This design was run with a modified .lib file in place of the original IHP SG13G2 PDK's. Gate delays, capacitances and power were changed (see the excerpt below), so these are not the results of the original IHP SG13G2. The PDK's .lef, .gds and wire RC files are unchanged.

File: src/rtl/ctrl_trace_pkg.sv
// Shared definitions for the control-word trace encoder.
// Holds the opcode values recovered by decode, the encoder state encoding,
// the bit offsets of the fields in a trace record, and the decode result type.
package ctrl_trace_pkg;

    localparam logic [5:0] OP_ADD     = 6'b000000;
    localparam logic [5:0] OP_ADDI    = 6'b000001;
    localparam logic [5:0] OP_SUB     = 6'b000010;
    localparam logic [5:0] OP_ORI     = 6'b010000;
    localparam logic [5:0] OP_AND     = 6'b010001;
    localparam logic [5:0] OP_OR      = 6'b010010;
    localparam logic [5:0] OP_MOVE    = 6'b100000;
    localparam logic [5:0] OP_SW      = 6'b100110;
    localparam logic [5:0] OP_LW      = 6'b100111;
    localparam logic [5:0] OP_BEQ     = 6'b110000;
    localparam logic [5:0] OP_HALT    = 6'b111111;
    localparam logic [5:0] OP_ILLEGAL = 6'b111110;

    typedef enum logic [1:0] {
        IDLE   = 2'd0,
        RUN    = 2'd1,
        HALTED = 2'd2
    } state_e;

    // Record layout: {pc, opcode, taken, ambig, illegal}
    localparam int REC_ILLEGAL = 0;
    localparam int REC_AMBIG   = 1;
    localparam int REC_TAKEN   = 2;
    localparam int REC_OP_LSB  = 3;
    localparam int REC_OP_W    = 6;
    localparam int REC_PC_LSB  = 9;

    typedef struct packed {
        logic [5:0] opcode;
        logic       taken;
        logic       ambig;
        logic       illegal;
    } dec_t;

endpackage

File: src/rtl/ctrl_trace_encoder_if.sv
// Valid/ready drain port carrying trace records to the debug sink.
//   trace_valid : head record present (encoder -> sink)
//   trace_ready : sink accepts the head record (sink -> encoder)
//   trace_data  : head record, zero when nothing is buffered
interface ctrl_trace_encoder_if #(
    parameter int PC_W = 32
) ();
    logic            trace_valid;
    logic            trace_ready;
    logic [PC_W+8:0] trace_data;

    modport master (output trace_valid, output trace_data, input trace_ready);
    modport slave  (input trace_valid, input trace_data, output trace_ready);
endinterface

File: src/rtl/trace_fifo.sv
// Small synchronous FIFO for trace records.
//   push_i/data_i : write request; accepted when not full or when popping
//   pop_i         : read request; ignored while empty
//   data_o        : head entry, zero when empty
//   full_o/empty_o: occupancy flags
module trace_fifo #(
    parameter int WIDTH = 41,
    parameter int DEPTH = 8
) (
    input  logic             clk_i,
    input  logic             rst_n_i,
    input  logic             push_i,
    input  logic [WIDTH-1:0] data_i,
    input  logic             pop_i,
    output logic [WIDTH-1:0] data_o,
    output logic             full_o,
    output logic             empty_o
);
    localparam int AW = $clog2(DEPTH);
    localparam int CW = $clog2(DEPTH + 1);
    localparam logic [CW-1:0] FULL_CNT = CW'(DEPTH);

    logic [WIDTH-1:0] mem_q [DEPTH];
    logic [AW-1:0]    wr_ptr_q, rd_ptr_q;
    logic [CW-1:0]    count_q;
    logic             do_pop, do_push;

    assign empty_o = (count_q == '0);
    assign full_o  = (count_q == FULL_CNT);
    assign do_pop  = pop_i && !empty_o;
    // A pop on the same edge frees the slot a full FIFO needs for the push.
    assign do_push = push_i && (!full_o || do_pop);
    assign data_o  = empty_o ? '0 : mem_q[rd_ptr_q];

    always_ff @(posedge clk_i or negedge rst_n_i) begin
        if (!rst_n_i) begin
            wr_ptr_q <= '0;
            rd_ptr_q <= '0;
            count_q  <= '0;
        end else begin
            if (do_push) wr_ptr_q <= wr_ptr_q + AW'(1);
            if (do_pop)  rd_ptr_q <= rd_ptr_q + AW'(1);
            case ({do_push, do_pop})
                2'b10:   count_q <= count_q + CW'(1);
                2'b01:   count_q <= count_q - CW'(1);
                default: count_q <= count_q;
            endcase
        end
    end

    always_ff @(posedge clk_i) begin
        if (do_push) mem_q[wr_ptr_q] <= data_i;
    end

endmodule

File: src/rtl/ctrl_trace_encoder.sv
// Trace encoder: maps the CPU control word back to its opcode each cycle,
// tags branch outcome / ambiguity / illegal flags and buffers the record.
//   CLK, RST_n          : clock, async active-low reset
//   trace_en, pc        : sampling enable and PC of the executing instruction
//   Extsel..ALUOp       : control-unit outputs
//   trace               : valid/ready record port (master side)
//   halted              : encoder sits in HALTED
//   instr_cnt, drop_cnt : records generated / records lost to a full FIFO
module ctrl_trace_encoder
    import ctrl_trace_pkg::*;
#(
    parameter int PC_W  = 32,
    parameter int DEPTH = 8
) (
    input  logic              CLK,
    input  logic              RST_n,
    input  logic              trace_en,
    input  logic [PC_W-1:0]   pc,
    input  logic              Extsel,
    input  logic              PCWre,
    input  logic              RegOut,
    input  logic              RegWre,
    input  logic              ALUSrcB,
    input  logic              ALUM2Reg,
    input  logic              PCSrc,
    input  logic              DataMemRW,
    input  logic [2:0]        ALUOp,
    ctrl_trace_encoder_if.master trace,
    output logic              halted,
    output logic [31:0]       instr_cnt,
    output logic [15:0]       drop_cnt
);
    localparam int REC_W = PC_W + 9;

    // Every non-halt rule also requires PCWre=1 so an unknown PCWre
    // falls through to illegal instead of matching a later rule.
    function automatic dec_t decode(input logic e, p, o, w, b, m, s, d,
                                    input logic [2:0] a);
        dec_t r;
        r.opcode  = OP_ILLEGAL;
        r.taken   = 1'b0;
        r.ambig   = 1'b0;
        r.illegal = 1'b1;
        if (p == 1'b0) begin
            r.opcode = OP_HALT; r.illegal = 1'b0;
        end else if (p == 1'b1 && d == 1'b1 && w == 1'b0 && b == 1'b1 && a == 3'b000) begin
            r.opcode = OP_SW; r.illegal = 1'b0;
        end else if (p == 1'b1 && m == 1'b1 && w == 1'b1 && b == 1'b1 && o == 1'b0 && a == 3'b000) begin
            r.opcode = OP_LW; r.illegal = 1'b0;
        end else if (p == 1'b1 && w == 1'b0 && b == 1'b0 && a == 3'b001 && (s == 1'b0 || s == 1'b1)) begin
            r.opcode = OP_BEQ; r.illegal = 1'b0; r.taken = s;
        end else if (p == 1'b1 && w == 1'b1 && o == 1'b1 && b == 1'b0 && m == 1'b0) begin
            r.illegal = 1'b0;
            case (a)
                3'b000:  begin r.opcode = OP_ADD; r.ambig = 1'b1; end  // identical to move
                3'b001:  r.opcode = OP_SUB;
                3'b100:  r.opcode = OP_AND;
                3'b011:  r.opcode = OP_OR;
                default: begin r.opcode = OP_ILLEGAL; r.illegal = 1'b1; end
            endcase
        end else if (p == 1'b1 && w == 1'b1 && o == 1'b0 && b == 1'b1 && m == 1'b0) begin
            if (a == 3'b000 && e == 1'b1) begin
                r.opcode = OP_ADDI; r.illegal = 1'b0;
            end else if (a == 3'b011 && e == 1'b0) begin
                r.opcode = OP_ORI; r.illegal = 1'b0;
            end
        end
        return r;
    endfunction

    state_e           state_q;
    logic             halted_q;
    logic [31:0]      instr_cnt_q;
    logic [15:0]      drop_cnt_q;
    dec_t             dec;
    logic [REC_W-1:0] rec;
    logic             gen, pop, full, empty, drop;

    always_comb begin
        dec = decode(Extsel, PCWre, RegOut, RegWre, ALUSrcB, ALUM2Reg, PCSrc,
                     DataMemRW, ALUOp);
        rec = '0;
        rec[REC_PC_LSB +: PC_W]   = pc;
        rec[REC_OP_LSB +: REC_OP_W] = dec.opcode;
        rec[REC_TAKEN]            = dec.taken;
        rec[REC_AMBIG]            = dec.ambig;
        rec[REC_ILLEGAL]          = dec.illegal;
        gen = 1'b0;
        if (trace_en == 1'b1) begin
            case (state_q)
                RUN:     gen = 1'b1;
                HALTED:  gen = (PCWre == 1'b1);
                default: gen = 1'b0;
            endcase
        end
    end

    assign trace.trace_valid = !empty;
    assign pop  = !empty && trace.trace_ready;
    assign drop = gen && full && !pop;

    trace_fifo #(.WIDTH(REC_W), .DEPTH(DEPTH)) u_fifo (
        .clk_i   (CLK),
        .rst_n_i (RST_n),
        .push_i  (gen),
        .data_i  (rec),
        .pop_i   (pop),
        .data_o  (trace.trace_data),
        .full_o  (full),
        .empty_o (empty)
    );

    always_ff @(posedge CLK or negedge RST_n) begin
        if (!RST_n) begin
            state_q     <= IDLE;
            halted_q    <= 1'b0;
            instr_cnt_q <= '0;
            drop_cnt_q  <= '0;
        end else begin
            if (trace_en != 1'b1) begin
                state_q  <= IDLE;
                halted_q <= 1'b0;
            end else begin
                case (state_q)
                    IDLE: begin
                        state_q  <= RUN;
                        halted_q <= 1'b0;
                    end
                    RUN: begin
                        if (dec.opcode == OP_HALT) begin
                            state_q  <= HALTED;
                            halted_q <= 1'b1;
                        end
                    end
                    HALTED: begin
                        if (PCWre == 1'b1) begin
                            state_q  <= RUN;
                            halted_q <= 1'b0;
                        end
                    end
                    default: begin
                        state_q  <= IDLE;
                        halted_q <= 1'b0;
                    end
                endcase
            end
            if (gen) instr_cnt_q <= instr_cnt_q + 32'd1;
            if (drop && drop_cnt_q != 16'hFFFF) drop_cnt_q <= drop_cnt_q + 16'd1;
        end
    end

    assign halted    = halted_q;
    assign instr_cnt = instr_cnt_q;
    assign drop_cnt  = drop_cnt_q;

endmodule
File: src/flat_wrapper.sv
// flat-port wrapper written by rule: the top's interface ports become plain ports
module ctrl_trace_encoder_flat import ctrl_trace_pkg::*;
#(
    parameter int PC_W  = 32,
    parameter int DEPTH = 8
)
  (CLK, RST_n, trace_en, pc, Extsel, PCWre, RegOut, RegWre, ALUSrcB, ALUM2Reg, PCSrc, DataMemRW, ALUOp, halted, instr_cnt, drop_cnt, trace_trace_valid, trace_trace_data, trace_trace_ready);
  ctrl_trace_encoder_if #(.PC_W(PC_W)) trace_i ();
  input  logic CLK;
  input  logic RST_n;
  input  logic trace_en;
  input  logic [PC_W-1:0] pc;
  input  logic Extsel;
  input  logic PCWre;
  input  logic RegOut;
  input  logic RegWre;
  input  logic ALUSrcB;
  input  logic ALUM2Reg;
  input  logic PCSrc;
  input  logic DataMemRW;
  input  logic [2:0] ALUOp;
  output logic halted;
  output logic [31:0] instr_cnt;
  output logic [15:0] drop_cnt;
  output wire logic [$bits(trace_i.trace_valid)-1:0] trace_trace_valid;
  output wire logic [$bits(trace_i.trace_data)-1:0] trace_trace_data;
  input wire logic [$bits(trace_i.trace_ready)-1:0] trace_trace_ready;
  assign trace_trace_valid = trace_i.trace_valid;
  assign trace_trace_data = trace_i.trace_data;
  assign trace_i.trace_ready = trace_trace_ready;
  ctrl_trace_encoder #(.PC_W(PC_W), .DEPTH(DEPTH)) u_core (.CLK(CLK), .RST_n(RST_n), .trace_en(trace_en), .pc(pc), .Extsel(Extsel), .PCWre(PCWre), .RegOut(RegOut), .RegWre(RegWre), .ALUSrcB(ALUSrcB), .ALUM2Reg(ALUM2Reg), .PCSrc(PCSrc), .DataMemRW(DataMemRW), .ALUOp(ALUOp), .trace(trace_i), .halted(halted), .instr_cnt(instr_cnt), .drop_cnt(drop_cnt));
endmodule
File: config.mk
export PLATFORM = ihp-sg13g2
export DESIGN_NAME = ctrl_trace_encoder_flat
export DESIGN_NICKNAME = d
export VERILOG_FILES = /design/src/rtl/ctrl_trace_pkg.sv /design/src/rtl/ctrl_trace_encoder_if.sv /design/src/rtl/trace_fifo.sv /design/src/rtl/ctrl_trace_encoder.sv /design/src/flat_wrapper.sv
export SDC_FILE = /design/constraint.sdc
export NUM_CORES = 1
export LEC_CHECK = 0
export ABC_AREA = 1
export BUFFER_PORTS_ARGS = -buffer_cell sg13g2_buf_2
export CAP_MARGIN = 20
export CORE_MARGIN = 25
export CORE_UTILIZATION = 35
export DETAILED_ROUTE_END_ITERATION = 10
export GPL_ROUTABILITY_DRIVEN = 0
export LIB_FILES = /design/modified/sg13g2_stdcell_typ_1p20V_25C.lib
export PLACE_DENSITY = 0.59
export REMOVE_ABC_BUFFERS = 1
export SLEW_MARGIN = 20
export SYNTH_ARGS = -nofsm -noshare
export SYNTH_HDL_FRONTEND = slang
export SYNTH_SLANG_ARGS = --single-unit
File: constraint.sdc
create_clock -name CLK -period 2.67 [get_ports CLK]
set_input_delay 0.267 -clock CLK [delete_from_list [all_inputs] [get_ports CLK]]
set_output_delay 0.267 -clock CLK [all_outputs]
set_load 0.01 [all_outputs]
File: ihp-sg13g2_excerpts/config.mk
# Excerpt of ihp-sg13g2/config.mk
# The design's config.mk overrides what is set with ?=.
export DONT_USE_CELLS += \
sg13g2_lgcp_1 \
sg13g2_sighold \
sg13g2_slgcp_1 \
sg13g2_dfrbp_2
export IO_PLACER_V ?= Metal2
export IO_PLACER_H ?= Metal3
export CORE_MARGIN ?= 17.5
export PLACE_DENSITY ?= 0.65
export MIN_ROUTING_LAYER    ?= Metal2
export MAX_ROUTING_LAYER    ?= Metal5
File: ihp-sg13g2_excerpts/tech.lef
# Excerpt of ihp-sg13g2/lef/sg13g2_tech.lef
LAYER Metal1
  TYPE ROUTING ;
  DIRECTION HORIZONTAL ;
  PITCH 0.42 ;
  WIDTH 0.16 ;
END Metal1
LAYER Metal2
  TYPE ROUTING ;
  DIRECTION VERTICAL ;
  PITCH 0.48 ;
  WIDTH 0.20 ;
END Metal2
LAYER Metal3
  TYPE ROUTING ;
  DIRECTION HORIZONTAL ;
  PITCH 0.42 ;
  WIDTH 0.20 ;
END Metal3
LAYER Metal4
  TYPE ROUTING ;
  DIRECTION VERTICAL ;
  PITCH 0.48 ;
  WIDTH 0.20 ;
END Metal4
LAYER Metal5
  TYPE ROUTING ;
  DIRECTION HORIZONTAL ;
  PITCH 0.42 ;
  WIDTH 0.20 ;
END Metal5
# Excerpt of ihp-sg13g2/lef/sg13g2_stdcell.lef
SITE CoreSite
  CLASS CORE ;
  SIZE 0.48 BY 3.78 ;
END CoreSite
File: ihp-sg13g2_excerpts/setRC.tcl
# Excerpt of ihp-sg13g2/setRC.tcl
# kohm/um and pF/um, for estimates until the routed wires are extracted.
set_layer_rc -layer Metal2 -resistance 2.53519E-03 -capacitance 1.69121E-04
set_layer_rc -layer Metal3 -resistance 1.54329E-03 -capacitance 1.82832E-04
set_layer_rc -layer Metal4 -resistance 6.31424E-04 -capacitance 1.66454E-04
set_layer_rc -layer Metal5 -resistance 6.84051E-04 -capacitance 8.57431E-05
set_wire_rc -signal -resistance 2.07259E-03 -capacitance 1.73072E-04
set_wire_rc -clock -resistance 2.48603E-03 -capacitance 1.44812E-04
File: ihp-sg13g2_excerpts/modified/cells.lib
/* modified .lib (not the original values) */
/* Excerpt of the modified library that the flow read. It holds, for a selection of cell families,
   the type with the most instances after synthesis of the first run. Some cells of the worst setup
   path after synthesis of the first run are included. Delay tables are given for some arcs of that
   path, cut to the rows and columns near its slews and loads. Further tables are examples, with
   their first few index points only. Everything else is left out. */
/* /design/modified/sg13g2_stdcell_typ_1p20V_25C.lib (modified) */
library (sg13g2_stdcell_typ_1p20V_25C) {
  delay_model : table_lookup;
  capacitive_load_unit (1,pf);
  leakage_power_unit : "1pW";
  time_unit : "1ns";
  voltage_unit : "1V";
  nom_voltage : 1.2;
  power_lut_template (POWER_7x7ds1) {
    variable_1 : input_transition_time;
    variable_2 : total_output_net_capacitance;
  }
  lu_table_template (TIMING_DELAY_7x7ds1) {
    variable_1 : input_net_transition;
    variable_2 : total_output_net_capacitance;
  }
  power_lut_template (passive_POWER_7x1ds1) {
    variable_1 : input_transition_time;
  }
  cell (sg13g2_a221oi_1) {
    area : 14.5152;
    cell_leakage_power : 205.213;
    pin (Y) {
      direction : "output";
      function : "!((A1*A2)+(B1*B2)+C1)";
      max_capacitance : 0.3;
      timing () {
        related_pin : "A1";
        timing_sense : negative_unate;
        timing_type : combinational;
        cell_rise (TIMING_DELAY_7x7ds1) {
          index_1 ("0.0186, 0.0966");
          index_2 ("0.001, 0.0234");
          values ( \
            "0.169796, 0.488687", \
            "0.214868, 0.537102" \
          );
        }
      }
    }
    pin (A1) {
      direction : "input";
      capacitance : 0.0024919;
      rise_capacitance : 0.00247065;
      fall_capacitance : 0.00251315;
    }
    pin (A2) {
      direction : "input";
      capacitance : 0.00252207;
      rise_capacitance : 0.00256264;
      fall_capacitance : 0.00248152;
    }
    pin (B1) {
      direction : "input";
      capacitance : 0.00245661;
      rise_capacitance : 0.00244962;
      fall_capacitance : 0.00246359;
    }
    pin (B2) {
      direction : "input";
      capacitance : 0.0025373;
      rise_capacitance : 0.00259161;
      fall_capacitance : 0.00248299;
    }
    pin (C1) {
      direction : "input";
      capacitance : 0.00239896;
      rise_capacitance : 0.00246403;
      fall_capacitance : 0.00233388;
    }
  }
  cell (sg13g2_and2_1) {
    area : 9.072;
    cell_leakage_power : 154.123;
    pin (X) {
      direction : "output";
      function : "(A*B)";
      max_capacitance : 0.3;
      timing () {
        related_pin : "A";
        timing_sense : positive_unate;
        timing_type : combinational;
        cell_rise (TIMING_DELAY_7x7ds1) {
          index_1 ("0.0186, 0.0966");
          index_2 ("0.001, 0.0234");
          values ( \
            "0.078231, 0.159397", \
            "0.116215, 0.198529" \
          );
        }
      }
    }
    pin (A) {
      direction : "input";
      capacitance : 0.00223745;
      rise_capacitance : 0.00223905;
      fall_capacitance : 0.00223585;
    }
    pin (B) {
      direction : "input";
      capacitance : 0.00223179;
      rise_capacitance : 0.00227876;
      fall_capacitance : 0.00218481;
    }
  }
  cell (sg13g2_buf_1) {
    area : 7.2576;
    cell_leakage_power : 187.539;
    pin (X) {
      direction : "output";
      function : "A";
      max_capacitance : 0.3;
      timing () {
        related_pin : "A";
        timing_sense : positive_unate;
        timing_type : combinational;
        cell_rise (TIMING_DELAY_7x7ds1) {
          index_1 ("0.0186, 0.0966");
          index_2 ("0.001, 0.0234, 0.039");
          values ( \
            "0.0790244, 0.183351, 0.252637", \
            "0.131929, 0.237273, 0.306671" \
          );
        }
      }
    }
    pin (A) {
      direction : "input";
      capacitance : 0.00183335;
      rise_capacitance : 0.00185711;
      fall_capacitance : 0.00180958;
    }
  }
  cell (sg13g2_dfrbpq_1) {
    area : 48.9888;
    cell_leakage_power : 821.931;
    pin (Q) {
      direction : "output";
      function : "IQ";
      max_capacitance : 0.3;
      timing () {
        related_pin : "CLK";
        timing_sense : non_unate;
        timing_type : rising_edge;
        cell_rise (TIMING_DELAY_7x7ds1) {
          index_1 ("0.0186, 0.0966, 0.174");
          index_2 ("0.001, 0.0234");
          values ( \
            "0.218837, 0.310178", \
            "0.271436, 0.363583", \
            "0.307373, 0.39935" \
          );
        }
      }
    }
    pin (CLK) {
      direction : "input";
      capacitance : 0.00207726;
      rise_capacitance : 0.00222701;
      fall_capacitance : 0.00190255;
      internal_power () {
        rise_power (passive_POWER_7x1ds1) {
          index_1 ("0.0186, 0.0966");
          values ( \
            "0.00740136, 0.00714254" \
          );
        }
      }
    }
    pin (D) {
      direction : "input";
      capacitance : 0.00106471;
      rise_capacitance : 0.00105715;
      fall_capacitance : 0.00107229;
    }
    pin (RESET_B) {
      direction : "input";
      capacitance : 0.00381499;
      rise_capacitance : 0.00382244;
      fall_capacitance : 0.00380879;
    }
    ff (IQ,IQN) {
      clear : "RESET_B'";
      clocked_on : "CLK";
      next_state : "D";
    }
  }
  cell (sg13g2_inv_1) {
    area : 5.4432;
    cell_leakage_power : 69.3035;
    pin (Y) {
      direction : "output";
      function : "!(A)";
      max_capacitance : 0.3;
    }
    pin (A) {
      direction : "input";
      capacitance : 0.00246601;
      rise_capacitance : 0.00251051;
      fall_capacitance : 0.00242151;
    }
  }
  cell (sg13g2_inv_2) {
    area : 7.2576;
    pin (Y) {
      direction : "output";
      function : "!(A)";
      max_capacitance : 0.6;
      timing () {
        related_pin : "A";
        timing_sense : negative_unate;
        timing_type : combinational;
        cell_rise (TIMING_DELAY_7x7ds1) {
          index_1 ("0.0966, 0.174, 0.3294");
          index_2 ("0.001, 0.0468, 0.078");
          values ( \
            "0.0471289, 0.177402, 0.240376", \
            "0.0578571, 0.224147, 0.294678", \
            "0.070664, 0.296922, 0.385778" \
          );
        }
      }
    }
    pin (A) {
      direction : "input";
      capacitance : 0.0048804;
      rise_capacitance : 0.0049677;
      fall_capacitance : 0.00479308;
    }
  }
  cell (sg13g2_mux2_1) {
    area : 18.144;
    cell_leakage_power : 273.436;
    pin (X) {
      direction : "output";
      function : "(!S*A0)+(S*A1)";
      max_capacitance : 0.3;
      timing () {
        related_pin : "A0";
        timing_sense : positive_unate;
        timing_type : combinational;
        cell_rise (TIMING_DELAY_7x7ds1) {
          index_1 ("0.0186, 0.0966, 0.174");
          index_2 ("0.001, 0.0234, 0.039");
          values ( \
            "0.123642, 0.234164, 0.303634", \
            "0.179222, 0.290264, 0.359885", \
            "0.217043, 0.329483, 0.399328" \
          );
        }
      }
    }
    pin (A0) {
      direction : "input";
      capacitance : 0.00258591;
      rise_capacitance : 0.0026254;
      fall_capacitance : 0.00254641;
    }
    pin (A1) {
      direction : "input";
      capacitance : 0.00268269;
      rise_capacitance : 0.00272202;
      fall_capacitance : 0.00264336;
    }
    pin (S) {
      direction : "input";
      capacitance : 0.00469679;
      rise_capacitance : 0.00473983;
      fall_capacitance : 0.00465375;
    }
  }
  cell (sg13g2_nand2_1) {
    area : 7.2576;
    cell_leakage_power : 71.4961;
    pin (Y) {
      direction : "output";
      function : "!(A*B)";
      max_capacitance : 0.3;
      internal_power () {
        related_pin : "B";
        rise_power (POWER_7x7ds1) {
          index_1 ("0.0186, 0.0966, 0.174");
          index_2 ("0.001, 0.0234");
          values ( \
            "0.00140025, 0.00150616", \
            "0.00129074, 0.00140844", \
            "0.00137425, 0.00136417" \
          );
        }
      }
    }
    pin (A) {
      direction : "input";
      capacitance : 0.00256848;
      rise_capacitance : 0.0026056;
      fall_capacitance : 0.00253136;
    }
    pin (B) {
      direction : "input";
      capacitance : 0.00265053;
      rise_capacitance : 0.00275547;
      fall_capacitance : 0.00254558;
    }
  }
  cell (sg13g2_nand4_1) {
    area : 10.8864;
    pin (Y) {
      direction : "output";
      function : "!(A*B*C*D)";
      max_capacitance : 0.3;
      timing () {
        related_pin : "A";
        timing_sense : negative_unate;
        timing_type : combinational;
        cell_fall (TIMING_DELAY_7x7ds1) {
          index_1 ("0.0186, 0.0966, 0.174");
          index_2 ("0.001, 0.0234, 0.039");
          values ( \
            "0.0594279, 0.245658, 0.373064", \
            "0.0866152, 0.280281, 0.408164", \
            "0.105771, 0.314855, 0.443542" \
          );
        }
      }
    }
    pin (A) {
      direction : "input";
      capacitance : 0.00255522;
      rise_capacitance : 0.0025832;
      fall_capacitance : 0.00252723;
    }
    pin (B) {
      direction : "input";
      capacitance : 0.0026792;
      rise_capacitance : 0.00276521;
      fall_capacitance : 0.00259318;
    }
    pin (C) {
      direction : "input";
      capacitance : 0.00269587;
      rise_capacitance : 0.00279319;
      fall_capacitance : 0.00259855;
    }
    pin (D) {
      direction : "input";
      capacitance : 0.00266941;
      rise_capacitance : 0.00277793;
      fall_capacitance : 0.0025609;
    }
  }
  cell (sg13g2_nor2_2) {
    area : 10.8864;
    pin (Y) {
      direction : "output";
      function : "!(A+B)";
      max_capacitance : 0.3;
      timing () {
        related_pin : "A";
        timing_sense : negative_unate;
        timing_type : combinational;
        cell_rise (TIMING_DELAY_7x7ds1) {
          index_1 ("0.0186, 0.0966");
          index_2 ("0.001, 0.0234");
          values ( \
            "0.0606677, 0.163553", \
            "0.0966013, 0.210823" \
          );
        }
      }
    }
    pin (A) {
      direction : "input";
      capacitance : 0.00580332;
      rise_capacitance : 0.0057576;
      fall_capacitance : 0.00584904;
    }
    pin (B) {
      direction : "input";
      capacitance : 0.00560432;
      rise_capacitance : 0.00575112;
      fall_capacitance : 0.00545751;
    }
  }
  cell (sg13g2_nor3_1) {
    area : 9.072;
    cell_leakage_power : 94.1333;
    pin (Y) {
      direction : "output";
      function : "!(A+B+C)";
      max_capacitance : 0.3;
    }
    pin (A) {
      direction : "input";
      capacitance : 0.00301098;
      rise_capacitance : 0.00297013;
      fall_capacitance : 0.00305182;
    }
    pin (B) {
      direction : "input";
      capacitance : 0.00302226;
      rise_capacitance : 0.00301265;
      fall_capacitance : 0.00303188;
    }
    pin (C) {
      direction : "input";
      capacitance : 0.00289876;
      rise_capacitance : 0.00297618;
      fall_capacitance : 0.00282134;
    }
  }
  cell (sg13g2_o21ai_1) {
    area : 9.072;
    cell_leakage_power : 200.091;
    pin (Y) {
      direction : "output";
      function : "!((A1+A2)*B1)";
      max_capacitance : 0.3;
      timing () {
        related_pin : "A1";
        timing_sense : negative_unate;
        timing_type : combinational;
        cell_rise (TIMING_DELAY_7x7ds1) {
          index_1 ("0.0186, 0.0966");
          index_2 ("0.001, 0.0234");
          values ( \
            "0.0668415, 0.223627", \
            "0.0953483, 0.256032" \
          );
        }
      }
      internal_power () {
        related_pin : "B1";
        rise_power (POWER_7x7ds1) {
          index_1 ("0.0186, 0.0966");
          index_2 ("0.001, 0.0234, 0.039");
          values ( \
            "0.00158805, 0.00206962, 0.00206247", \
            "0.00144423, 0.0018483, 0.00188484" \
          );
        }
      }
    }
    pin (A1) {
      direction : "input";
      capacitance : 0.00252866;
      rise_capacitance : 0.00259813;
      fall_capacitance : 0.00245919;
    }
    pin (A2) {
      direction : "input";
      capacitance : 0.00250545;
      rise_capacitance : 0.00264566;
      fall_capacitance : 0.00236525;
    }
    pin (B1) {
      direction : "input";
      capacitance : 0.00240722;
      rise_capacitance : 0.00247472;
      fall_capacitance : 0.00233973;
    }
  }
  cell (sg13g2_tiehi) {
    area : 7.2576;
    cell_leakage_power : 80.7119;
    pin (L_HI) {
      direction : "output";
      function : "1";
    }
  }
  cell (sg13g2_xnor2_1) {
    area : 14.5152;
    cell_leakage_power : 247.354;
    pin (Y) {
      direction : "output";
      function : "!(A^B)";
      max_capacitance : 0.3;
      timing () {
        related_pin : "A";
        timing_sense : non_unate;
        timing_type : combinational;
        cell_rise (TIMING_DELAY_7x7ds1) {
          index_1 ("0.0186, 0.0966, 0.174");
          index_2 ("0.001, 0.0234, 0.039");
          values ( \
            "0.0854019, 0.292672, 0.433865", \
            "0.128642, 0.343175, 0.48494", \
            "0.155504, 0.386796, 0.529786" \
          );
        }
      }
    }
    pin (A) {
      direction : "input";
      capacitance : 0.00444121;
      rise_capacitance : 0.00446743;
      fall_capacitance : 0.00441499;
    }
    pin (B) {
      direction : "input";
      capacitance : 0.00401976;
      rise_capacitance : 0.00403659;
      fall_capacitance : 0.00400294;
    }
  }
}
# results with the modified .lib
; The excerpt's cells in the synthesized netlist of the first run
[synth_cells_by_type]
columns = cell, count, area_um2
row1 = nand2_1, 415, 3011.9
row2 = dfrbpq_1, 388, 19007.7
row3 = o21ai_1, 344, 3120.8
row4 = inv_1, 141, 767.5
row5 = buf_1, 114, 827.4
row6 = mux2_1, 82, 1487.8
row7 = a221oi_1, 80, 1161.2
row8 = nor3_1, 42, 381.0
row9 = xnor2_1, 33, 479.0
row10 = nand4_1, 19, 206.8
row11 = inv_2, 6, 43.5
row12 = nor2_2, 3, 32.7
row13 = and2_1, 3, 27.2
row14 = tiehi, 1, 7.3
row15 = types not in the excerpt (17), 164, 1932.3
row16 = total, 1835, 32494.0

; Cell delays on the worst setup path before layout of the first run
; No wires, ideal clock.
[synth_launch]
path_type = register to register
launch_clock_arrival_ns = 0.0000
[synth_path_arcs]
columns = cell, pins, edge_in_out, in_slew_ns, output_load_pF, cell_delay_ns
row1 = dfrbpq_1, CLK->Q, rise->rise, 0.0000, 0.0195, 0.2816
row2 = nand2_1, B->Y, rise->fall, 0.1235, 0.0058, 0.0923
row3 = nor2_2, A->Y, fall->rise, 0.0661, 0.0052, 0.1030
row4 = nand3_1, A->Y, rise->fall, 0.0742, 0.0123, 0.1405
row5 = inv_4, A->Y, fall->rise, 0.1346, 0.0026, 0.0508
row6 = nand4_1, A->Y, rise->fall, 0.0417, 0.0110, 0.1514
row7 = inv_2, A->Y, fall->rise, 0.1709, 0.0052, 0.0725
row8 = nand4_1, A->Y, rise->fall, 0.0605, 0.0088, 0.1402
row9 = inv_2, A->Y, fall->rise, 0.1485, 0.0052, 0.0684
row10 = nand4_1, A->Y, rise->fall, 0.0561, 0.0113, 0.1601
row11 = inv_2, A->Y, fall->rise, 0.1746, 0.0052, 0.0731
row12 = nand4_1, A->Y, rise->fall, 0.0612, 0.0140, 0.1844
row13 = nor2_1, B->Y, fall->rise, 0.1962, 0.0026, 0.1312
row14 = nand4_1, A->Y, rise->fall, 0.1095, 0.0049, 0.1239
row15 = nand2_2, A->Y, fall->rise, 0.1075, 0.0050, 0.0503
row16 = inv_2, A->Y, rise->fall, 0.0392, 0.0011, 0.0306
[synth_path_end]
arrival_time_ns = 1.8546
t_required_ns = 2.5068
setup_slack_ns = 0.6522

# results with the modified .lib
==> reports/metrics.csv, run 1 <==
metric,value,unit
postLayoutCellArea,40100,um2
utilization,0.437,
wl_per_cell,27.5,um
fin_crit,2480,ps
synthFlopType,dfrbpq_1,
min_path_type,input port to flop,
fin_crit_sh,0.928,
cpMostUsedCell,buf_2,
grt_pass1_vias,14700,
p_leak,4890,nW
die_w,355,um
setup_viol,0,
hold_viol_final,0,
p_per_area,418,nW/um2
area_delta_synth_final,23.5,%
io_buffers,137,
yosysUniqueCellTypes,31,
max_stage_delay,320,ps
post_dp_cell_area,36600,um2
dp_hpwl,50800,um
num_rows,80,
clock_latency,470,ps
coreArea,91900,um2
cts.sink_count,388,
synth_top_area_cell,dfrbpq_1,
drcViolationCount,0,
die_area,126000,um2
cp_slowest_cell,mux2_1,
synthesis.area,32500,um2
clock_skew,11.1,ps
cp.arrival,2210,ps
vias_per_cell,5.70,
cts_tree,done,
firstDrtPassIters,4,
die_h,355,um
cp_cell_sequence,buf_4 -> buf_2 -> mux2_1 -> a221oi_1 -> nor3_2 -> buf_2,
initial_core_util,0.354,
final_max_slew_viol_count,0,
register_area,19000,um2
grt_pass1_wl,102000,um
worst_pin_slew,597,ps
grt_max_degree,9,
final_cell_mix,"nand2_1, dfrbpq_1, o21ai_1",
post-place-ws,25.2,ps
dp.cells,2383,
fmax,404,MHz
synth_top_area_share,0.585,
avgSynthCellArea,17.7,um2
syn_inst,1835,
multiInputGateArea,11800,um2
detail_route.iter0.violations,655,
cp_num_buf_inv,3,
grtUsageTotal,0.0684,
start_kind,flop,
fin_cells,2448,
nets,2489,
drv_fanout,0,
ys_top_cells_by_area,"dfrbpq_1, o21ai_1, nand2_1, mux2_1, a221oi_1",
antenna_cells,0,
ant_nets,0,
critPathTopFamily,buffers and inverters,
path_max_fanout,7,
cts.path.max_buffers,3,
finalWirelength,67400,um
drive_gt1_frac,0.132,
yosys_warnings,1,
setup_ws,193,ps
path_class,flop to primary output,
clk_pin_slew,40,ps
layout_commonest_cell,nand2_1,
taps,0,
cts-buffers-inserted,58,
worstPathRequired,2400,ps
rsz0062_at_grt,true,
maxCapViolCount,0,
ys_seq_area_frac,0.585,
cts_htree_levels,3,
status,"complete, no violations",
worst_setup_path_end_kind,primary output,
final.setup.tns,0,ps
ys_ff_latch,388,
relSlewSlack,0.762,
ios,138,
root_buffer,buf_16,
cts_setup_buffers,0,
fillerInstances,5468,
num_vias,14000,
grt.overflow.total,0,
antenna_found_initial,0,
peakVddDrop,0.00938,V
[Yosys cell counts, drive strengths merged, types with 4 or more instances]
cell and number:
nand3 23, nor3 42, a221oi 80, inv 148
mux2 82, nand2 418, nor2 14, dfrbpq 388
nand3b 4, o21ai 344, xor2 12, buf 128
nand4 19, a21o 73, nand2b 7, a21oi 7
xnor2 33
[where the power goes]
part           switching [W]  internal, W  total (W)
clock network        0.00152      0.00267    0.00420
logic                0.00270      0.00192    0.00462
registers           0.000709      0.00726    0.00797
[final cells by class]
type | count | share of cell area
clock buffer | 65 | 0.0735
clock inverter | 1 | 0.000271
tie | 328 | 0.0593
timing repair buffer | 348 | 0.0789
multi-input combinational | 1170 | 0.293
inverter | 148 | 0.0210
sequential | 388 | 0.474
[routing by layer]
layer,wire length (um),GRT usage,share of wire,vias up
Metal1,-,-,-,7438
Metal4,737,0.000900,0.011,2
Metal3,35000,0.131,0.52,151
Metal2,31600,0.143,0.47,6367
Metal5,1,0,0.000015,-
[timing repair]
item / CTS / global route
hold buffers: 0 / 0
gates resized for setup: 80 / 40
pin swaps: 2 / 8
endpoints found under the setup margin: 41 / 39
[tightest hold or removal path: stages]
cell and delay, ps:
buf_2 110, nand2_1 60, o21ai_1 50, o21ai_1 40
inv_1 40
[flip-flops by register name (all words and copies together) (netlist names)]
register and cells:
u_core.halted 1, u_core.state_q 1, u_core.u_fifo.wr_ptr_q 3, u_core.u_fifo.mem_q 328
u_core.u_fifo.count_q 4, u_core.drop_cnt 16, u_core.instr_cnt 32, u_core.u_fifo.rd_ptr_q 3
[logic make-up after synthesis]
| logic type | share of synthesized area |
|---|---|
| flip-flops | 0.585 |
| other | 0.000223 |
| multiplexers | 0.0458 |
| buffers and inverters | 0.0577 |
| AND/OR/NAND/NOR | 0.128 |
| AO/OA/AOI/OAI | 0.163 |
| XOR/XNOR | 0.0201 |
[metrics by stage]
| stage | hold WS [ps] | power (W) |
|---|---|---|
| 6_report | 129 | 0.0168 |
| 5_1_grt | 83.9 | 0.0179 |
| 4_1_cts | 72.8 | 0.0168 |
| 3_5_place_dp | 359 | 0.0124 |
| 3_3_place_gp | 355 | 0.0122 |
| 2_1_floorplan | 343 | 0.0105 |
[path summary, 6_finish.rpt]
| kind | slack (ps) | end | cells after the start | start |
|---|---|---|---|---|
| worst max-delay path | 190 | trace_trace_data[24] | 6 | u_core.u_fifo.rd_ptr_q[0] |
| worst min-delay path | 130 | u_core.state_q[0] | 5 | trace_en |
| worst max register to register | 310 | u_core.u_fifo.mem_q[1][16] | 14 | u_core.u_fifo.count_q[0] |
| worst min register to register | 370 | u_core.u_fifo.mem_q[5][16] | 2 | u_core.u_fifo.mem_q[5][16] |
| max in group asynchronous | 1790 | u_core.instr_cnt[1] | 3 | RST_n |
| min in group asynchronous | 150 | u_core.drop_cnt[13] | 1 | RST_n |
Note: power is estimated with default switching activity, not from simulation.
==> inputs of run 2 (changes only) <==
ABC_AREA = 0   (was 1)
# results with the modified .lib
==> run 2 against run 1 <==
First-iteration DRC count decreased by 41%. Worst setup slack better by 13 ps. Flip-flop and latch count did not move. Clock-buffer cell count stayed put. Die area is 4.5% higher. Largest power group unchanged.
==> reports/metrics.csv, run 2 <==
metric,value,unit,change
status,"complete, no violations",,
yosys_warnings,1,,unchanged
clock_latency,470,ps,about the same
final_cell_mix,"dfrbpq_1, tiehi, mux2_1",,
peakVddDrop,0.00419,V,-55%
hold_viol_final,0,,unchanged
nets,1904,,-24%
start_kind,flop,,
p_leak,5360,nW,+9.7%
cts_tree,done,,
cts.sink_count,388,,unchanged
synthesis.area,34200,um2,+5.2%
post-synth-top-count-cell,dfrbpq_1,,
grt_pass1_wl,90500,um,-11%
num_rows,82,,+2.5%
ant_nets,0,,unchanged
grt_max_degree,9,,unchanged
whs,97.0,ps,-31.6 ps
root_buffer,buf_16,,
detail_route.iter0.violations,386,,-41%
rsz0062_at_grt,true,,
grtUsageTotal,0.0591,,-0.00936
drive_gt1_frac,0.165,,+0.0338
setup_viol,0,,unchanged
holdBufCountCts,0,,unchanged
synth_top_area_share,0.556,,-0.0291
relSlewSlack,0.731,,-0.0314
final_max_slew_viol_count,0,,unchanged
initial_core_util,0.354,,about the same
cts.path.max_buffers,3,,unchanged
area_delta_synth_final,17.1,%,
clock_skew,5.47,ps,-5.61 ps
total_power,0.0174,W,+3.5%
ios,138,,unchanged
path_max_fanout,8,,+1
coreArea,96700,um2,+5.3%
finalWirelength,60300,um,-11%
syn_inst,1313,,-28%
die_h,363,um,+2.2%
cts_htree_levels,3,,unchanged
ys_ff_latch,388,,unchanged
cts-buffers-inserted,58,,unchanged
num_vias,10800,,-23%
min_path_type,input port to flop,,
ys_top_cells_by_area,"dfrbpq_1, mux2_1, mux4_1, buf_16, buf_4",,
taps,0,,unchanged
vias_per_cell,5.80,,+1.8%
grt_pass1_vias,12200,,-17%
multiInputGateArea,12600,um2,+7.1%
drcViolationCount,0,,unchanged
maxCapViolCount,0,,unchanged
layout_commonest_cell,dfrbpq_1,,
synth_common_cells,"dfrbpq_1, mux2_1, mux4_1",,
die_w,363,um,+2.2%
worst_setup_path_end_kind,primary output,,
io_buffers,137,,unchanged
grt.overflow.total,0,,unchanged
dp.cells,1783,,-25%
drv_fanout,0,,unchanged
antenna_found_initial,0,,unchanged
register_area,19000,um2,unchanged
clk_pin_slew,40,ps,about the same
synth_top_area_cell,dfrbpq_1,,
fmax,406,MHz,+0.53%
fin_crit,2460,ps,-13.0 ps
worstPathRequired,2400,ps,about the same
synthFlopType,dfrbpq_1,,
fillerInstances,5618,,+2.7%
fin_cells,1863,,-24%
wl_per_cell,32.3,um,+18%
antenna_cells,0,,unchanged
avgSynthCellArea,26.0,um2,+47%
dp_hpwl,45300,um,-11%
path_class,flop to primary output,,
largest_reg_flops,328,,unchanged
fin_crit_sh,0.923,,-0.00487
largest-register,u_core.u_fifo.mem_q,,
ys_seq_area_frac,0.556,,-0.0291
die_area,131000,um2,+4.5%
utilization,0.414,,-0.0226
worst_pin_slew,676,ps,+78.8 ps
p_per_area,434,nW/um2,+3.7%
cp.arrival,2200,ps,about the same
yosysUniqueCellTypes,36,,+16%
firstDrtPassIters,5,,+1
[run 2: changes by cell type in the layout (fill, tap and decap cells not counted), sizes merged, moves of 41 or more]
| cell | change |
|---|---|
| buf | -47 |
| inv | -130 |
| a21oi | +41 |
| nand2b | +42 |
| nand2 | -346 |
| a21o | -70 |
| mux2 | +240 |
| o21ai | -332 |
| mux4 | +82 |
| a221oi | -78 |
[run 2: area by class of cell]
type | instances | area share
tie | 328 | 0.0594
inverter | 18 | 0.00254
sequential | 388 | 0.475
clock buffer | 65 | 0.0736
timing repair buffer | 301 | 0.0748
multi-input combinational | 762 | 0.315
clock inverter | 1 | 0.000272
[run 2: kinds of logic (layout without fill, tap and decap cells)]
| kind of cell | count (synthesis) | in the layout | share of synthesized area |
|---|---|---|---|
| flip-flops | 388 | 388 | 0.556 |
| AND/OR/NAND/NOR | 236 | 236 | 0.0633 |
| multiplexers | 404 | 404 | 0.262 |
| XOR/XNOR | 55 | 55 | 0.0233 |
| other | 1 | 328 | 0.000212 |
| AO/OA/AOI/OAI | 67 | 67 | 0.0185 |
| buffers and inverters | 162 | 385 | 0.0764 |
[run 2: what timing repair did]
item,in CTS,in global routing
setup endpoints to repair,70,228
setup buffers,0,14
gates resized for setup,43,64
pin swaps,0,6
[run 2: routing by layer]
layer / wire length [um] / up-vias / global-route usage
Metal1: - / 5831 / -
Metal2: 31000 / 4928 / 0.134
Metal3: 29000 / 51 / 0.105
Metal4: 304 / 0 / 0
Metal5: 0 / - / 0
[run 2: worst paths after layout]
kind	slack, ps	depth (start not counted)	start	end
setup / recovery	210	6	u_core.u_fifo.rd_ptr_q[0]	trace_trace_data[22]
min in group asynchronous	440	2	RST_n	u_core.drop_cnt[9]
setup reg to reg	210	8	u_core.halted	u_core.u_fifo.mem_q[7][36]
max in group asynchronous	1750	3	RST_n	u_core.u_fifo.wr_ptr_q[2]
hold / removal	100	3	trace_en	u_core.state_q[0]
hold reg to reg	370	2	u_core.u_fifo.mem_q[4][2]	u_core.u_fifo.mem_q[4][2]
[run 2: through the flow]
step | instance area [um2] | setup WS [ps] | setup TNS, ps
final | 40000 | 206 | 0
after CTS | 39600 | 2.25 | 0
after floorplan | 34100 | -2150 | -416960
after global routing | 40000 | -80.5 | -168
after global placement | 36500 | -78.2 | -1030
after detailed placement | 36500 | -126 | -3020
[run 2: report_power, final]
part           total [W]  switching, W  internal [W]
logic            0.00506       0.00202       0.00304
registers        0.00812      0.000801       0.00732
clock network    0.00419       0.00151       0.00267
total             0.0174       0.00433        0.0130
[run 2: critical path: stages, from the launching register on]
cell and delay, ps:
dfrbpq_2 410, buf_16 240, buf_4 240, mux4_1 430
nand2b_1 60, a21oi_1 150, buf_2 200
==> inputs of run 3 (changes only) <==
BUFFER_PORTS_ARGS = unset   (was -buffer_cell sg13g2_buf_2)
CAP_MARGIN = unset   (was 20)
DONT_BUFFER_PORTS = 1   (was unset)
PLACE_DENSITY = 0.58   (was 0.59)
# results with the modified .lib
==> run 3 against run 2 <==
Worst setup slack about the same. Design area down 2.2%. Global-route usage down 0.080 points. Final cell count down 5.9%. Non-clock buffer count down 110. Worst hold slack better by 2.7 ps. Sequential share of layout area up 1.1 points. Sequential power about the same. Register-to-register slack about the same. Total power down 1.9%. Utilization down 0.92 points.
==> reports/metrics.csv, run 3 (synthesis results as in run 2) <==
metric,value,unit,change
worst_setup_path_end_kind,flop,,
p_leak,5430,nW,+1.2%
die_w,363,um,unchanged
cts.sink_count,388,,unchanged
hold_viol_final,0,,unchanged
grtUsageTotal,0.0583,,-0.000802
clock_latency,480,ps,about the same
status,"complete, no violations",,
start_kind,flop,,
largest-register,u_core.u_fifo.mem_q,,
total_power,0.0170,W,-1.9%
root_buffer,buf_16,,
ios,138,,unchanged
critPathTopFamily,buffers and inverters,,
layout_commonest_cell,dfrbpq_1,,
worstPathRequired,2960,ps,+560 ps
initial_core_util,0.354,,unchanged
path_max_fanout,7,,-1
largest_reg_flops,328,,unchanged
cp_num_buf_inv,4,,+1
cp.arrival,2750,ps,+550 ps
grt_pass1_vias,11800,,-3.7%
finalWirelength,59600,um,-1.0%
hold_end,u_core.u_fifo.mem_q[1][2],,
die_area,131000,um2,unchanged
fin_crit,2460,ps,+0.00200 ps
fin_crit_sh,0.923,,about the same
relSlewSlack,0.716,,-0.0144
max_stage_delay,310,ps,-120 ps
cts.path.max_buffers,3,,unchanged
wl_per_cell,34.0,um,+5.2%
cp_slowest_cell,dfrbpq_1,,
setup_viol,0,,unchanged
cp_cell_sequence,nand3b_1 -> a221oi_1 -> buf_2 -> buf_2 -> nand4_1 -> buf_1 -> buf_1 -> mux2_1,,
dp_hpwl,44100,um,-2.7%
io_buffers,0,,-100%
firstDrtPassIters,4,,-1
vias_per_cell,5.94,,+2.3%
wl_metal2,30300,um,-2.4%
wl_metal3,29300,um,+1.2%
worst_pin_slew,712,ps,+36.0 ps
ant_nets,0,,unchanged
p_per_area,435,nW/um2,+0.32%
final_max_slew_viol_count,0,,unchanged
num_rows,82,,unchanged
drcViolationCount,0,,unchanged
min_path_type,input port to flop,,
final_cell_mix,"dfrbpq_1, tiehi, mux2_1",,
clock_skew,19.2,ps,+13.7 ps
taps,0,,unchanged
fmax,406,MHz,unchanged
drive_gt1_frac,0.0970,,-0.0683
grt_pass1_wl,89500,um,-1.1%
die_h,363,um,unchanged
coreArea,96700,um2,unchanged
drv_fanout,0,,unchanged
worstHoldStart,PCSrc,,
antenna_cells,0,,unchanged
maxCapViolCount,0,,unchanged
clk_pin_slew,40,ps,about the same
postLayoutCellArea,39200,um2,-2.2%
grt_max_degree,61,,+52
peakVddDrop,0.00574,V,+37%
r2r_slack,210,ps,about the same
cts_htree_levels,3,,unchanged
nets,1794,,-5.8%
reg2regPathDepth,8,,unchanged
grt.overflow.total,0,,unchanged
reg2reg_from,u_core.halted,,
post_dp_cell_area,35200,um2,-3.5%
area_delta_synth_final,14.5,%,
cp-startpoint,u_core.halted,,
detail_route.iter0.violations,319,,-17%
hold_depth,2,,-1
cts_tree,done,,
path_class,flop to flop,,
r2r_end,u_core.u_fifo.mem_q[7][4],,
antenna_found_initial,0,,unchanged
num_vias,10400,,-3.7%
metal4_length,95,um,-69%
rsz0062_at_grt,false,,
cts-buffers-inserted,58,,unchanged
-- run 3: cell count changes in the layout (fill, tap and decap cells not counted) --
cell           previous run  this run
buf_2                   181        56
dlygate4sd3_1             0        37
buf_4                    27        19
buf_1                    78        71
buf_8                    13         8
a21oi_1                  45        41
a21oi_2                   3         7
buf_16                   67        65
dfrbpq_1                385       387
dfrbpq_2                  3         1
-- run 3: how the worst max path moves through the flow --
stage / to / slack [ps] / cells after the start
after floorplan: trace_trace_data[0] / -2150 / 3
after global placement: u_core.u_fifo.mem_q[5][25] / 100 / 8
after detailed placement: u_core.u_fifo.mem_q[5][39] / 50 / 8
after CTS: u_core.u_fifo.wr_ptr_q[1] / 2 / 1
after global routing: trace_trace_data[13] / 0.6 / 6
final: u_core.u_fifo.mem_q[7][4] / 210 / 8
-- run 3: final cells by class --
| cell class | count | area [um2] |
|---|---|---|
| clock buffers | 65 | 2950 |
| clock inverters | 1 | 10.9 |
| multi-input cells | 762 | 12600 |
| tie cells | 328 | 2380 |
| repair buffers | 191 | 2090 |
| inverters | 18 | 102 |
| fillers | 5631 | 57500 |
| flip-flops and latches | 388 | 19000 |
-- run 3: report_power, final --
part	switching [W]	internal [W]	total, W
logic	0.00196	0.00278	0.00474
registers	0.000810	0.00732	0.00813
clock network	0.00149	0.00267	0.00417
-- run 3: timing repair --
action | CTS | global route
hold buffers | 37 | 0
endpoints found under the hold margin | 321 | 0
endpoints found under the setup margin | 36 | 264
resized for setup | 27 | 53
setup buffers | 0 | 0
-- run 3: through the flow --
stage | instances | setup slack, ps | hold slack, ps | util | setup TNS (ps)
floorplan | 1496 | -2150 | 338 | - | -416960
global placement | 1639 | 100 | 353 | 0.364 | 0
detailed placement | 1639 | 52.4 | 359 | 0.364 | 0
CTS | 1742 | 1.82 | 51.6 | 0.402 | 0
global route | 1753 | 0.618 | 60.2 | 0.405 | 0
finish | 1753 | 206 | 99.7 | 0.405 | 0
-- run 3: metal layers --
layer / share of wire / track usage / vias up
Metal1: - / - / 5611
Metal2: 0.51 / 0.131 / 4760
Metal3: 0.49 / 0.105 / 36
Metal4: 0.0016 / 0 / 0
Metal5: 0 / 0 / -
